## config.mk

```make
export PLATFORM = ihp-sg13g2
export DESIGN_NAME = wb_bus_mux_flat
export DESIGN_NICKNAME = d
export VERILOG_FILES = /design/src/rtl/wb_bus_mux_pkg.sv /design/src/rtl/wb_bus_mux_if.sv /design/src/rtl/wb_bus_mux_entropy_reg.sv /design/src/rtl/wb_bus_mux.sv /design/src/flat_wrapper.sv
export SDC_FILE = /design/constraint.sdc
export NUM_CORES = 1
export LEC_CHECK = 0
export ABC_AREA = 1
export BUFFER_PORTS_ARGS = -buffer_cell sg13g2_buf_4
export CORE_MARGIN = 20
export CORE_UTILIZATION = 30
export DETAILED_ROUTE_END_ITERATION = 10
export PLACE_DENSITY_LB_ADDON = 0.1
export SLEW_MARGIN = 15
export SYNTH_ARGS = -nofsm -noshare
export SYNTH_HDL_FRONTEND = slang
export SYNTH_SLANG_ARGS = --single-unit
```

## constraint.sdc

```tcl
create_clock -name wb_clk_i -period 1.5 [get_ports wb_clk_i]
set_clock_uncertainty 0.15 [all_clocks]
set_input_delay 0.3 -clock wb_clk_i [delete_from_list [all_inputs] [get_ports wb_clk_i]]
set_output_delay 0.3 -clock wb_clk_i [all_outputs]
set_load 0.02 [all_outputs]
```

## src/rtl/wb_bus_mux_pkg.sv

```systemverilog
// Shared definitions for the wishbone bus mux: region decode codes and
// debug port geometry.
package wb_bus_mux_pkg;

    typedef enum logic [1:0] {
        REGION_PROG    = 2'b00,
        REGION_PADS    = 2'b01,
        REGION_DEBUG   = 2'b10,
        REGION_ENTROPY = 2'b11
    } region_e;

    localparam int DEBUG_ADDR_W = 5;

endpackage

```

## src/rtl/wb_bus_mux_if.sv

```systemverilog
// Wishbone-classic slave-side bundle between the management bus master
// and the bus mux.
interface wb_bus_mux_if #(
    parameter int WB_WIDTH = 32
);
    logic                wbs_stb_i;
    logic                wbs_cyc_i;
    logic                wbs_we_i;
    logic [WB_WIDTH-1:0] wbs_adr_i;
    logic [WB_WIDTH-1:0] wbs_dat_i;
    logic                wbs_ack_o;
    logic [WB_WIDTH-1:0] wbs_dat_o;

    modport master (
        output wbs_stb_i, wbs_cyc_i, wbs_we_i, wbs_adr_i, wbs_dat_i,
        input  wbs_ack_o, wbs_dat_o
    );

    modport slave (
        input  wbs_stb_i, wbs_cyc_i, wbs_we_i, wbs_adr_i, wbs_dat_i,
        output wbs_ack_o, wbs_dat_o
    );
endinterface

```

## src/rtl/wb_bus_mux_entropy_reg.sv

```systemverilog
// Software entropy accumulator: each enabled cycle rotates the word left
// by one and folds in the supplied data with XOR.
module wb_entropy_reg #(
    parameter int WIDTH = 32
) (
    input  logic             clk_i,
    input  logic             rst_i,
    input  logic             en_i,
    input  logic [WIDTH-1:0] din_i,
    output logic [WIDTH-1:0] word_o
);
    logic [WIDTH-1:0] word_q;
    logic [WIDTH-1:0] word_d;

    always_comb begin
        // NOTE: default first so every path assigns word_d and no latch is inferred.
        word_d = word_q;
        if (en_i) begin
            word_d = {word_q[WIDTH-2:0], word_q[WIDTH-1]} ^ din_i;
        end
    end

    // NOTE: non-blocking assignment keeps register updates race-free between processes.
    always_ff @(posedge clk_i) begin
        if (rst_i) begin
            word_q <= '0;
        end else begin
            word_q <= word_d;
        end
    end

    assign word_o = word_q;
endmodule

```

## src/rtl/wb_bus_mux.sv

```systemverilog
// Wishbone-classic slave splitting the address space into program, pad,
// debug and entropy regions; writes become one-cycle strobes, reads are registered.
module wb_bus_mux
    import wb_bus_mux_pkg::*;
#(
    parameter int LOG_CORES   = 3,
    parameter int PC_WIDTH    = 8,
    parameter int INSTR_WIDTH = 32,
    parameter int DATA_WIDTH  = 16,
    parameter int IO_PINS     = 16,
    parameter int WB_WIDTH    = 32
) (
    input  logic                    wb_clk_i,
    input  logic                    wb_rst_i,
    wb_bus_mux_if.slave             wbs,

    output logic                    prog_we,
    output logic [LOG_CORES-1:0]    prog_sel,
    output logic [PC_WIDTH-1:0]     prog_waddr,
    output logic [INSTR_WIDTH-1:0]  prog_wdata,

    output logic                    pads_we,
    output logic                    pads_waddr,
    output logic [IO_PINS-1:0]      pads_wdata,

    output logic [LOG_CORES-1:0]    debug_sel,
    output logic [DEBUG_ADDR_W-1:0] debug_addr,
    output logic                    debug_we,
    output logic [DATA_WIDTH-1:0]   debug_wdata,
    input  logic [DATA_WIDTH-1:0]   debug_rdata,

    output logic [WB_WIDTH-1:0]     entropy_word
);
    region_e             region;
    logic                req;
    logic                entropy_en;
    logic                unused_adr;

    logic                ack_q,      ack_d;
    logic                prog_we_q,  prog_we_d;
    logic                pads_we_q,  pads_we_d;
    logic                debug_we_q, debug_we_d;
    logic [WB_WIDTH-1:0] dat_q,      dat_d;

    assign region = region_e'(wbs.wbs_adr_i[WB_WIDTH-1 -: 2]);
    assign req    = wbs.wbs_stb_i & wbs.wbs_cyc_i & ~ack_q;

    assign prog_waddr  = wbs.wbs_adr_i[PC_WIDTH-1:0];
    assign prog_sel    = wbs.wbs_adr_i[PC_WIDTH+LOG_CORES-1:PC_WIDTH];
    assign prog_wdata  = wbs.wbs_dat_i[INSTR_WIDTH-1:0];
    assign pads_waddr  = wbs.wbs_adr_i[0];
    assign pads_wdata  = wbs.wbs_dat_i[IO_PINS-1:0];
    assign debug_addr  = wbs.wbs_adr_i[DEBUG_ADDR_W-1:0];
    assign debug_sel   = wbs.wbs_adr_i[DEBUG_ADDR_W+LOG_CORES-1:DEBUG_ADDR_W];
    assign debug_wdata = wbs.wbs_dat_i[DATA_WIDTH-1:0];

    // Address bits between the field decodes and the region bits are don't-care.
    assign unused_adr = ^wbs.wbs_adr_i;

    always_comb begin
        ack_d      = req;
        prog_we_d  = 1'b0;
        pads_we_d  = 1'b0;
        debug_we_d = 1'b0;
        entropy_en = 1'b0;
        dat_d      = dat_q;
        if (req) begin
            if (wbs.wbs_we_i) begin
                dat_d = '0;
                case (region)
                    REGION_PROG:    prog_we_d  = 1'b1;
                    REGION_PADS:    pads_we_d  = 1'b1;
                    REGION_DEBUG:   debug_we_d = 1'b1;
                    REGION_ENTROPY: entropy_en = 1'b1;
                endcase
            end else begin
                case (region)
                    REGION_DEBUG:   dat_d = WB_WIDTH'(debug_rdata);
                    REGION_ENTROPY: dat_d = entropy_word;
                    default:        dat_d = '0;
                endcase
            end
        end
    end

    always_ff @(posedge wb_clk_i) begin
        if (wb_rst_i) begin
            ack_q      <= 1'b0;
            prog_we_q  <= 1'b0;
            pads_we_q  <= 1'b0;
            debug_we_q <= 1'b0;
            dat_q      <= '0;
        end else begin
            ack_q      <= ack_d;
            prog_we_q  <= prog_we_d;
            pads_we_q  <= pads_we_d;
            debug_we_q <= debug_we_d;
            dat_q      <= dat_d;
        end
    end

    wb_entropy_reg #(
        .WIDTH (WB_WIDTH)
    ) u_entropy (
        .clk_i  (wb_clk_i),
        .rst_i  (wb_rst_i),
        .en_i   (entropy_en),
        .din_i  (wbs.wbs_dat_i),
        .word_o (entropy_word)
    );

    assign wbs.wbs_ack_o = ack_q;
    assign wbs.wbs_dat_o = dat_q;
    assign prog_we       = prog_we_q;
    assign pads_we       = pads_we_q;
    assign debug_we      = debug_we_q;
endmodule

```

## src/flat_wrapper.sv

```systemverilog
// flat-port wrapper written by rule: the top's interface ports become plain ports
module wb_bus_mux_flat import wb_bus_mux_pkg::*;
#(
    parameter int LOG_CORES   = 3,
    parameter int PC_WIDTH    = 8,
    parameter int INSTR_WIDTH = 32,
    parameter int DATA_WIDTH  = 16,
    parameter int IO_PINS     = 16,
    parameter int WB_WIDTH    = 32
)
  (wb_clk_i, wb_rst_i, prog_we, prog_sel, prog_waddr, prog_wdata, pads_we, pads_waddr, pads_wdata, debug_sel, debug_addr, debug_we, debug_wdata, debug_rdata, entropy_word, wbs_wbs_stb_i, wbs_wbs_cyc_i, wbs_wbs_we_i, wbs_wbs_adr_i, wbs_wbs_dat_i, wbs_wbs_ack_o, wbs_wbs_dat_o);
  wb_bus_mux_if #(.WB_WIDTH(WB_WIDTH)) wbs_i ();
  input  logic wb_clk_i;
  input  logic wb_rst_i;
  output logic prog_we;
  output logic [LOG_CORES-1:0] prog_sel;
  output logic [PC_WIDTH-1:0] prog_waddr;
  output logic [INSTR_WIDTH-1:0] prog_wdata;
  output logic pads_we;
  output logic pads_waddr;
  output logic [IO_PINS-1:0] pads_wdata;
  output logic [LOG_CORES-1:0] debug_sel;
  output logic [DEBUG_ADDR_W-1:0] debug_addr;
  output logic debug_we;
  output logic [DATA_WIDTH-1:0] debug_wdata;
  input  logic [DATA_WIDTH-1:0] debug_rdata;
  output logic [WB_WIDTH-1:0] entropy_word;
  input wire logic [$bits(wbs_i.wbs_stb_i)-1:0] wbs_wbs_stb_i;
  input wire logic [$bits(wbs_i.wbs_cyc_i)-1:0] wbs_wbs_cyc_i;
  input wire logic [$bits(wbs_i.wbs_we_i)-1:0] wbs_wbs_we_i;
  input wire logic [$bits(wbs_i.wbs_adr_i)-1:0] wbs_wbs_adr_i;
  input wire logic [$bits(wbs_i.wbs_dat_i)-1:0] wbs_wbs_dat_i;
  output wire logic [$bits(wbs_i.wbs_ack_o)-1:0] wbs_wbs_ack_o;
  output wire logic [$bits(wbs_i.wbs_dat_o)-1:0] wbs_wbs_dat_o;
  assign wbs_i.wbs_stb_i = wbs_wbs_stb_i;
  assign wbs_i.wbs_cyc_i = wbs_wbs_cyc_i;
  assign wbs_i.wbs_we_i = wbs_wbs_we_i;
  assign wbs_i.wbs_adr_i = wbs_wbs_adr_i;
  assign wbs_i.wbs_dat_i = wbs_wbs_dat_i;
  assign wbs_wbs_ack_o = wbs_i.wbs_ack_o;
  assign wbs_wbs_dat_o = wbs_i.wbs_dat_o;
  wb_bus_mux #(.LOG_CORES(LOG_CORES), .PC_WIDTH(PC_WIDTH), .INSTR_WIDTH(INSTR_WIDTH), .DATA_WIDTH(DATA_WIDTH), .IO_PINS(IO_PINS), .WB_WIDTH(WB_WIDTH)) u_core (.wb_clk_i(wb_clk_i), .wb_rst_i(wb_rst_i), .wbs(wbs_i), .prog_we(prog_we), .prog_sel(prog_sel), .prog_waddr(prog_waddr), .prog_wdata(prog_wdata), .pads_we(pads_we), .pads_waddr(pads_waddr), .pads_wdata(pads_wdata), .debug_sel(debug_sel), .debug_addr(debug_addr), .debug_we(debug_we), .debug_wdata(debug_wdata), .debug_rdata(debug_rdata), .entropy_word(entropy_word));
endmodule
```

# == Word level (Yosys, flattened, before mapping) ==
# Index checks and enable logic that the tools add are counted.
# totals
ff_bits,68
wordCells,25
in_bits,85
output_inout_bits,152
# op_classes
bitwise,6
reduce_logical,2
n_mux,8
eq_ne,3
# ops
operator,count
one-hot mux 32 bit (2 select lines),1
2-to-1 mux 32 bit,1
bitwise XOR 32 bit,1
2-to-1 mux 1 bit,6
"== test 2 bit, second input constant",2
NOT 1 bit,3
OR reduction 3 bit,1
AND 1 bit,2
"== test 2 x 1 -> 1 bit, second input constant",1
logical NOT 2 bit,1

# == Longest topological paths before layout ==
# Gate-level depths: netlist of the first run.
# depth
ltp_word,4
mapped_depth,8
mapped_depth_nobuf,5

# == Modules after synthesis ==
# A second synthesis of the first run with hierarchy kept.
# unflattened
cells_unflattened,462
hier_area_um2,7215.9
# modules_own_cells
mod,instances,cells_per_inst,seq_area_each_um2,area_each_um2
wb_bus_mux,1,322,1763.6,4316.5
wb_entropy_reg,1,140,1567.6,2899.4

# == Worst setup path before layout of the first run ==
# No wires, ideal clock.
# synth_path
path_kind,input-to-reg
from,input wbs_wbs_we_i
to,register u_core.u_entropy.word_q[21] (netlist: u_core.u_entropy.word_o[21])
slack_ps,313
t_arrival_ps,916
required_ps,1229
path_stages,7
path_cell_list,buf_2 nor2b_1 buf_2 nand2_2 buf_2 nand2_1 nor2b_1
# synth_between
elab_chain_cells,2
# synth_lines
item,line_no,text
from (decl),flat_wrapper.sv:30,input wire logic [$bits(wbs_i.wbs_we_i)-1:0] wbs_wbs_we_i;
2-to-1 mux 1 bit,wb_bus_mux.sv:68,if (wbs.wbs_we_i) begin
2-to-1 mux 1 bit,wb_bus_mux.sv:67,if (req) begin
to (signal assigned),wb_bus_mux_entropy_reg.sv:28,word_q <= word_d;
to (decl),wb_bus_mux_entropy_reg.sv:12,logic [WIDTH-1:0] word_q;
# Every way passes these cells.
# A chain may end at the register's enable or synchronous reset.

# == Worst setup path after layout of the first run ==
# layout_path
from,input wb_rst_i
to,register u_core.dat_q[15] (netlist: u_core.wbs.wbs_dat_o[15])
# layout_lines
item,line_no,text
from (decl),flat_wrapper.sv:14,input logic wb_rst_i;
to (signal assigned),wb_bus_mux.sv:98,dat_q <= dat_d;
to (decl),wb_bus_mux.sv:43,"logic [WB_WIDTH-1:0] dat_q, dat_d;"
# No word-level cell between the ends.

==> impl_results.md, run 1 <==
* H-tree depth at 4
* Multi-input gate area at 0.00295 mm²
* Fillers at 1,454
* R2R Path End: u_core.u_entropy.word_o[0]
* PwrDens at 488 mW/mm²
* CTS Buf Count at 17
* Worst Setup Path Type: in2reg
* Final design utilization at 46.2%
* Die Area at 0.0384 mm²
* Gate power share at 9.6%
* Warnings, synthesis at 1
* Grt total ovfl at 0
* Post-synthesis area per instance at 13.6 µm²
* Clock slew at reported path FFs at 0.03 ns
* Final min period at 1.30 ns
* Internal at 4.35 mW
* Switching share of power at 17.9%
* Sequential-to-total area share from yosys stat at 45.6%
* Global-route wire length before repair at 29.1 mm
* Launch point of the worst path: wb_rst_i
* Period utilization at 87.0%
* Fmax at 767 MHz
* Pleak at 864 nW
* Cells after Synth at 537
* Largest net degree at the start of global routing at 17
* GRT Util Overall at 6.85%
* Sequential share of power at 47.2%
* Rel. slew slack at 88.9%
* HPWL after DPL at 16.3 mm
* Outcome: finished, violations left
* CP Launch Type: input port
* Max-Cap Viols at 0
* Setup TNS at 0 ns
* # Taps at 0
* Buffers on Ports at 186
* #FFs+latches synth at 68
* Via count at 3,645
* Clock network power share at 43.2%
* Root Driver: buf_8
* Cell with the most instances on the worst path: buf_1
* Maximum clock path buffer count at 2
* VDD IR max at 0.00842 V
* Nets at 830
* CTS resizes at 0
* CP peak stage delay at 0.35 ns
* Cells along the critical path: dlygate4sd3_1 > buf_4 > buf_1 > buf_1 > buf_1 > a21oi_1
* Worst setup EP type: flip-flop
* Worst Path Required at 1.53 ns
* DRC Markers at 0
* Antenna Nets Post-Route at 0
* RSZ-0062 raised after global routing: false
* Reg2reg start: u_core.wbs.wbs_ack_o
* Drt first pass iters at 4
* Worst Setup EP: u_core.wbs.wbs_dat_o[15]
* Synth top area share at 45.6%
* CP max-delay cell: dlygate4sd3_1
* IO Pins at 237
* Crit path max fanout at 8
* Routed wire length at 19.3 mm
* Worst EP arrival at 1.33 ns
* Ant diodes at 0
* Vias in the first global route at 3,940
* CORE AREA at 0.0235 mm²
* Post-synthesis cell area at 0.00730 mm²
* Violated checks: fanout limit
* Die Span X at 196 µm
* Final Hold Viols at 0
* Worst-Margin Slew at 0.279 ns
* Max-fanout violation count at 1
* Share of cells above drive strength 1 at 29.5%
* Cell depth of the worst flop-to-flop path at 6
* Worst R2R Setup Slack at 0.34 ns
* Synth cell types at 18
* # hold bufs at CTS at 1
* Iteration-0 DRC Markers at 118
* Area leader, netlist: dfrbpq_1
* Post-CTS setup buffers at 0
* CTS tree: done
* P_sw at 0.951 mW
* Final setup fails at 0
* Clock Sinks at 68
* Synthesis-to-finish area growth at 48.8%
* # rows at 40
* Synth area leaders: dfrbpq_1 46%, nand2_1 13%, buf_1 10%
* Max-slew violations at 0
* Initial antenna violation count at 0
* Skew-Pair Late Insertion Delay at 0.30 ns
* Min-Delay Path Class: in2reg
* Final Wtd Congestion at 0.554
* Starting Density at 31.1%
* Chip height at 196 µm
* WL per Instance at 25.6 µm
* Vias per cell at 4.83
* Reg area at 0.00333 mm²
[per-layer routing]
layer   track usage, %  part of all wire, %  wire (µm)  up-vias
Metal1               -                    -          -     2034
Metal2            16.9                   55      10600     1577
Metal3            11.0                   44       8600       34
Metal4          0.0918                 0.56        108        0
Metal5               0                    0          0        -
[worst min-delay path by stage]
stage	cells past startpoint	slack [ns]	start	end
after floorplan	2	0.19	u_core.wbs.wbs_dat_o[0]	u_core.wbs.wbs_dat_o[0]
final	5	0.11	debug_rdata[11]	u_core.wbs.wbs_dat_o[11]
after global placement	2	0.14	u_core.wbs.wbs_dat_o[29]	u_core.wbs.wbs_dat_o[29]
after detailed placement	2	0.15	u_core.wbs.wbs_dat_o[10]	u_core.wbs.wbs_dat_o[10]
after CTS	5	0.1	debug_rdata[10]	u_core.wbs.wbs_dat_o[10]
after global routing	5	0.09	debug_rdata[10]	u_core.wbs.wbs_dat_o[10]
[critical path: cells and delay by family]
kind,cells,cell delay [ns]
buffers and inverters,5,0.98
AO/OA/AOI/OAI,1,0.05
[synthesized netlist by cell type]
cell,count
a21oi_1,32
buf_1,102
buf_2,12
buf_4,2
buf_8,1
dfrbpq_1,68
inv_1,20
nand2_1,129
nand2_2,2
nand2b_1,16
nand3_1,65
nor2_1,1
nor2_2,1
nor2b_1,33
nor3_1,19
nor3_2,1
tiehi,1
xnor2_1,32
[power groups by stage]
stage | Clock (mW) | Combinational (mW) | Sequential, mW
finish | 2.29 | 0.508 | 2.50
global route | 2.43 | 0.555 | 2.50
CTS | 2.34 | 0.516 | 2.50
detailed placement | 0 | 0.513 | 2.52
global placement | 0 | 0.510 | 2.52
floorplan | 0 | 0.275 | 2.53
[placed cells by master, fill, tap and decap left out, types with 10 or more instances in the layout]
cell | synthesis | final
buf_4 | 2 | 191
buf_1 | 102 | 36
nor3_1 | 19 | 19
nor2b_1 | 33 | 33
tiehi | 1 | 68
inv_1 | 20 | 32
nand2b_1 | 16 | 16
a21oi_1 | 32 | 32
nand2_1 | 129 | 129
nand3_1 | 65 | 65
buf_2 | 12 | 10
dfrbpq_1 | 68 | 68
buf_16 | 0 | 16
xnor2_1 | 32 | 32
[registers in the layout, summed over array words and instances, names as in the netlist]
register and cells:
u_core.wbs.wbs_dat_o 32, u_core.prog_we 1, u_core.wbs.wbs_ack_o 1, u_core.pads_we 1, u_core.u_entropy.word_o 32, u_core.debug_we 1
[through the flow]
step	setup slack [ns]	cell area [µm²]	power [mW]	cells	hold WS, ns
after floorplan	0.313	7790	2.81	604	0.193
after global placement	0.0170	10000	3.03	725	0.143
after detailed placement	0.0177	10000	3.04	725	0.148
after CTS	0.165	10900	5.36	755	0.0957
after global routing	0.0815	10900	5.48	755	0.0852
final	0.196	10900	5.30	755	0.111
[area by class of cell]
type / instances / area share [%]
flip-flops and latches: 68 / 30.7
repair buffers: 239 / 29.1
multi-input cells: 331 / 27.2
clock buffers: 17 / 6.90
tie cells: 68 / 4.54
inverters: 20 / 1.00
clock inverters: 12 / 0.601
[logic make-up (layout without fill, tap and decap cells)]
family | count (synthesis) | in the layout | synth area share [%]
simple gates | 267 | 267 | 30.1
buf+inv | 137 | 288 | 13.8
flops | 68 | 68 | 45.6
compound gates | 32 | 32 | 3.98
xor+xnor | 32 | 32 | 6.36
other cells | 1 | 68 | 0.0994
Power figures use the tool's default switching activity.
==> inputs of run 2 (changes only) <==
- CORE_ASPECT_RATIO: unset -> 1.75
- PLACE_DENSITY_LB_ADDON: 0.1 -> unset
==> run 2 against run 1 <==
  * The flow still finishes with violations (fanout limit)
  * Core utilization fell by 0.15 points
  * First-iteration DRC count rose by 17%
  * Count of clock-buffer cells in the layout did not move
  * Via count rose by 0.30%
  * Largest cell class unchanged
==> impl_results.md, run 2 (same netlist as run 1, synthesis figures left out) <==
* Outcome: finished, violations left
* Violated checks: fanout limit
* Grt total ovfl at 0 (unchanged)
* Worst R2R Setup Slack at 0.29 ns (-0.05 ns)
* Clock Sinks at 68 (unchanged)
* Drt first pass iters at 4 (unchanged)
* Gate power share at 9.7% (about the same)
* Metal2 Routed Length at 10.4 mm (-2.0%)
* Nets at 830 (unchanged)
* Post-CTS setup buffers at 0 (unchanged)
* Root Driver: buf_8
* Max-fanout violation count at 1 (unchanged)
* Worst Setup Path Type: in2reg
* Hold Path Sink: u_core.wbs.wbs_dat_o[17]
* # rows at 53 (+33%)
* # Taps at 0 (unchanged)
* Die Span X at 158 µm (-19%)
* Commonest non-fill, non-tap cells in the layout: 186 x buf_4, 129 x nand2_1, 68 x dfrbpq_1, 68 x tiehi, 65 x nand3_1
* Reg2reg start: u_core.wbs.wbs_ack_o
* DRC Markers at 0 (unchanged)
* Placed Area at 0.0100 mm² (-0.14%)
* Cell with the most instances on the worst path: buf_1
* Skew-Pair Late Insertion Delay at 0.30 ns (about the same)
* Iteration-0 DRC Markers at 138 (+17%)
* Sequential share of power at 47.3% (about the same)
* Setup TNS at 0 ns (unchanged)
* Crit path max fanout at 6 (-2)
* Post-route setup slack at 0.185 ns (-0.0106 ns)
* Post-Layout Cell Count at 755 (unchanged)
* Cells along the critical path: dlygate4sd3_1 > buf_4 > buf_1 > buf_1 > buf_1 > a21oi_1
* DR WL Metal3 at 8.66 mm (+0.76%)
* Final setup fails at 0 (unchanged)
* Worst-Margin Slew at 0.235 ns (-0.0447 ns)
* CP peak stage delay at 0.36 ns (about the same)
* Worst setup EP type: flip-flop
* Rel. slew slack at 90.6% (+1.8 points)
* CORE AREA at 0.0236 mm² (+0.19%)
* RSZ-0062 raised after global routing: false
* Largest net degree at the start of global routing at 17 (unchanged)
* Die Area at 0.0389 mm² (+1.3%)
* Hold path cells at 4 (-1)
* Max-slew violations at 0 (unchanged)
* HPWL after DPL at 16.6 mm (+1.8%)
* H-tree depth at 4 (unchanged)
* Cell depth of the worst flop-to-flop path at 6 (unchanged)
* Vias per cell at 4.84 (+0.30%)
* Chip height at 246 µm (+26%)
* Max-Cap Viols at 0 (unchanged)
* Global-route wire length before repair at 28.4 mm (-2.5%)
* # hold bufs at CTS at 1 (unchanged)
* Hold slack at 0.111 ns (-0.000415 ns)
* Pleak at 872 nW (+0.90%)
* P_sw at 0.944 mW (-0.75%)
* CTS tree: done
* CTS resizes at 0 (unchanged)
* Clock network power share at 43.1% (about the same)
* Wire length on Metal4 at 230 µm (+110%)
* Hold_sp: wbs_wbs_we_i
* Switching share of power at 17.8% (-0.11 points)
* IO Pins at 237 (unchanged)
* Worst EP arrival at 1.34 ns (about the same)
* Clock slew at reported path FFs at 0.03 ns (about the same)
* Routed wire length at 19.3 mm (-0.14%)
* CP max-delay cell: dlygate4sd3_1
* Starting Density at 31.0% (-0.060 points)
* R2R Path End: u_core.u_entropy.word_o[27]
* Final Hold Viols at 0 (unchanged)
* Final min period at 1.31 ns (+0.0106 ns)
* DP Worst Slack at 0.0255 ns (+0.00777 ns)
* Ant diodes at 0 (unchanged)
* Share of cells above drive strength 1 at 28.3% (-1.2 points)
* Final design utilization at 46.1% (-0.15 points)
* Maximum clock path buffer count at 2 (unchanged)
* Cells after DPL at 725 (unchanged)
* Initial antenna violation count at 0 (unchanged)
* CTS Buf Count at 17 (unchanged)
* Worst Path Required at 1.52 ns (about the same)
* Power Total at 5.29 mW (-0.14%)
* Vias in the first global route at 3,872 (-1.7%)
* Buffers on Ports at 186 (unchanged)
* Final instance area at 0.0109 mm² (-0.13%)
* PwrDens at 488 mW/mm² (about the same)
* Final Wtd Congestion at 0.574 (+3.6%)
* Period utilization at 87.7% (+0.70 points)
* Commonest non-fill, non-tap cell in the layout: buf_4
* Internal at 4.35 mW (about the same)
* Synthesis-to-finish area growth at 48.6%
* Min-Delay Path Class: in2reg
* CP Launch Type: input port
* VDD IR max at 0.0228 V (+170%)
* Antenna Nets Post-Route at 0 (unchanged)
* Fmax at 760 MHz (-0.80%)
* GRT Util Overall at 6.76% (-0.083 points)
* Via count at 3,656 (+0.30%)
* WL per Instance at 25.6 µm (-0.14%)
==> run 2: routing by layer <==
layer / vias to the layer above / global-route usage (%) / part of all wire [%]
Metal5: - / 0 / 0
Metal4: 0 / 0.0341 / 1.2
Metal3: 35 / 10.5 / 45
Metal2: 1581 / 17.1 / 54
Metal1: 2040 / - / -
==> run 2: how the worst max path moves through the flow <==
stage,slack [ns],cells after the start,endpoint,startpoint
global route,0.12,7,u_core.u_entropy.word_o[20],wb_rst_i
detailed placement,0.03,8,u_core.u_entropy.word_o[27],wbs_wbs_cyc_i
finish,0.19,6,u_core.wbs.wbs_dat_o[27],wb_rst_i
global placement,0.04,8,u_core.u_entropy.word_o[27],wbs_wbs_cyc_i
CTS,0.19,6,u_core.wbs.wbs_dat_o[27],wb_rst_i
floorplan,0.31,7,u_core.u_entropy.word_o[21],wbs_wbs_we_i
==> run 2: final cells by class <==
class / count / area (µm²)
timing repair buffer: 239 / 3150
fill: 1430 / 12700
sequential: 68 / 3330
tie: 68 / 494
multi-input combinational: 331 / 2950
inverter: 20 / 109
clock buffer: 17 / 749
clock inverter: 12 / 65.3
==> run 2: power groups by stage <==
| stage | Sequential [mW] | Combinational [mW] | Clock, mW |
|---|---|---|---|
| after floorplan | 2.53 | 0.275 | 0 |
| after global placement | 2.52 | 0.507 | 0 |
| after detailed placement | 2.52 | 0.513 | 0 |
| after CTS | 2.50 | 0.517 | 2.31 |
| after global routing | 2.50 | 0.555 | 2.39 |
| final | 2.50 | 0.513 | 2.28 |
==> run 2: worst max-delay path, delay by kind of cell <==
family          cells  cell delay (ns)
buf+inv             5             0.98
compound gates      1             0.06
==> inputs of run 3 (changes only) <==
- RECOVER_POWER: unset -> 100
- SLEW_MARGIN: 15 -> 20
==> run 3 against run 2 <==
  * The run still ends with fanout limit unresolved
  * Cell count is the same
  * Global-route usage is the same
  * Via count grew 1.1%
  * First-iteration DRC count shrank 7.2%
  * Sequential share of layout area grew 3.0 points
  * Setup slack gained 0.0039 ns
  * Total power shrank 1.4%
  * Core utilization shrank 4.1 points
  * Largest cell class unchanged
  * Highest routed layer unchanged
==> impl_results.md, run 3 (same netlist as run 1, synthesis figures left out) <==
* Outcome: finished, violations left
* Violated checks: fanout limit
* Clock slew at reported path FFs at 0.03 ns (about the same)
* Commonest non-fill, non-tap cells in the layout: 178 x buf_1, 130 x nand2_1, 68 x dfrbpq_1, 68 x tiehi, 65 x nand3_1
* Die Span X at 158 µm (unchanged)
* Final Wtd Congestion at 0.574 (unchanged)
* Final Hold Viols at 0 (unchanged)
* # rows at 53 (unchanged)
* Pleak at 897 nW (+2.8%)
* Starting Density at 31.0% (unchanged)
* Chip height at 246 µm (unchanged)
* CTS Buf Count at 17 (unchanged)
* Wire length on Metal4 at 167 µm (-27%)
* Max-Cap Viols at 0 (unchanged)
* Vias per cell at 4.90 (+1.1%)
* H-tree depth at 4 (unchanged)
* HPWL after DPL at 16.6 mm (unchanged)
* Vias in the first global route at 3,872 (unchanged)
* Min-Delay Path Class: in2reg
* Worst R2R Setup Slack at 0.26 ns (-0.03 ns)
* Worst Path Required at 1.52 ns (about the same)
* Final min period at 1.31 ns (-0.00392 ns)
* Worst Setup Path Type: in2reg
* Rel. slew slack at 89.8% (-0.81 points)
* DRC Markers at 0 (unchanged)
* Cell depth of the worst flop-to-flop path at 5 (-1)
* Post-CTS setup buffers at 0 (unchanged)
* Setup TNS at 0 ns (unchanged)
* Grt total ovfl at 0 (unchanged)
* Iteration-0 DRC Markers at 128 (-7.2%)
* CTS resizes at 0 (unchanged)
* Hold Path Sink: u_core.wbs.wbs_dat_o[17]
* PwrDens at 528 mW/mm² (+8.2%)
* # Taps at 0 (unchanged)
* Share of cells above drive strength 1 at 10.6% (-18 points)
* CTS tree: done
* # hold bufs at CTS at 1 (unchanged)
* Final setup fails at 0 (unchanged)
* Synthesis-to-finish area growth at 35.4%
* Max-slew violations at 0 (unchanged)
* Worst-Margin Slew at 0.255 ns (+0.0203 ns)
* Drt first pass iters at 4 (unchanged)
* Root Driver: buf_8
* Hold_sp: wbs_wbs_we_i
* Period utilization at 87.4% (-0.26 points)
* Skew-Pair Late Insertion Delay at 0.30 ns (about the same)
* Commonest non-fill, non-tap cell in the layout: buf_1
* CP Launch Type: input port
* Worst EP arrival at 1.33 ns (about the same)
* Reg2reg start: u_core.wbs.wbs_ack_o
* Largest net degree at the start of global routing at 17 (unchanged)
* WL per Instance at 25.7 µm (+0.39%)
* GRT Util Overall at 6.76% (unchanged)
* Fmax at 763 MHz (+0.30%)
* Hold path cells at 4 (unchanged)
* Worst setup EP type: flip-flop
* Antenna Nets Post-Route at 0 (unchanged)
* Routed wire length at 19.4 mm (+0.39%)
* Ant diodes at 0 (unchanged)
* Initial antenna violation count at 0 (unchanged)
* Power Total at 5.22 mW (-1.4%)
* Buffers on Ports at 186 (unchanged)
* Fillers at 1,531 (+7.1%)
* CORE AREA at 0.0236 mm² (unchanged)
* Maximum clock path buffer count at 2 (unchanged)
* RSZ-0062 raised after global routing: false
* VDD IR max at 0.00893 V (-61%)
* DR WL Metal3 at 8.78 mm (+1.3%)
* Die Area at 0.0389 mm² (unchanged)
* Max-fanout violation count at 1 (unchanged)
* Nets at 830 (unchanged)
* R2R Path End: u_core.u_entropy.word_o[18]
* Clock Sinks at 68 (unchanged)
* IO Pins at 237 (unchanged)
* Crit path max fanout at 6 (unchanged)
* Global-route wire length before repair at 28.4 mm (unchanged)
* Via count at 3,696 (+1.1%)
* Metal2 Routed Length at 10.4 mm (+0.23%)
run 3: worst max-delay path by stage:
stage	cells past startpoint	to	startpoint
final	6	u_core.wbs.wbs_dat_o[27]	wb_rst_i
after global routing	5	u_core.u_entropy.word_o[20]	u_core.wbs.wbs_ack_o
after CTS	6	u_core.wbs.wbs_dat_o[27]	wb_rst_i
after detailed placement	8	u_core.u_entropy.word_o[27]	wbs_wbs_cyc_i
after global placement	8	u_core.u_entropy.word_o[27]	wbs_wbs_cyc_i
after floorplan	7	u_core.u_entropy.word_o[21]	wbs_wbs_we_i
run 3: layer usage:
metal   global-route usage [%]  vias up  share of wire [%]
Metal5                       0        -                  0
Metal4                  0.0341        0               0.86
Metal1                       -     2034                  -
Metal3                    10.5       36                 45
Metal2                    17.1     1626                 54
run 3: area by class of cell:
type	count	area (µm²)	area share, %
clock buffer	17	749	7.58
clock inverter	12	65.3	0.661
inverter	20	109	1.10
multi-input combinational	331	2950	29.8
sequential	68	3330	33.7
tie	68	494	4.99
timing repair buffer	239	2190	22.1
run 3: metrics by stage:
stage          setup WS [ns]  hold WS [ns]  utilization (%)  cells  area [µm²]
3_3_place_gp          0.0429         0.145             42.5    725       10000
3_5_place_dp          0.0255         0.148             42.5    725       10000
2_1_floorplan          0.313         0.193                -    604        7790
5_1_grt                0.109         0.103             42.0    755        9890
4_1_cts                0.192        0.0954             46.1    755       10900
6_report               0.189         0.111             42.0    755        9890
run 3: power by group:
group / internal (mW) / switching [mW] / total, mW
logic: 0.178 / 0.263 / 0.441
clock network: 1.62 / 0.662 / 2.28
registers: 2.49 / 0.0141 / 2.50
run 3: worst max-delay path: stages:
cell and delay (ns):
dlygate4sd3_1 0.36, buf_4 0.11, buf_1 0.14, buf_1 0.19, buf_1 0.18, a21oi_1 0.06
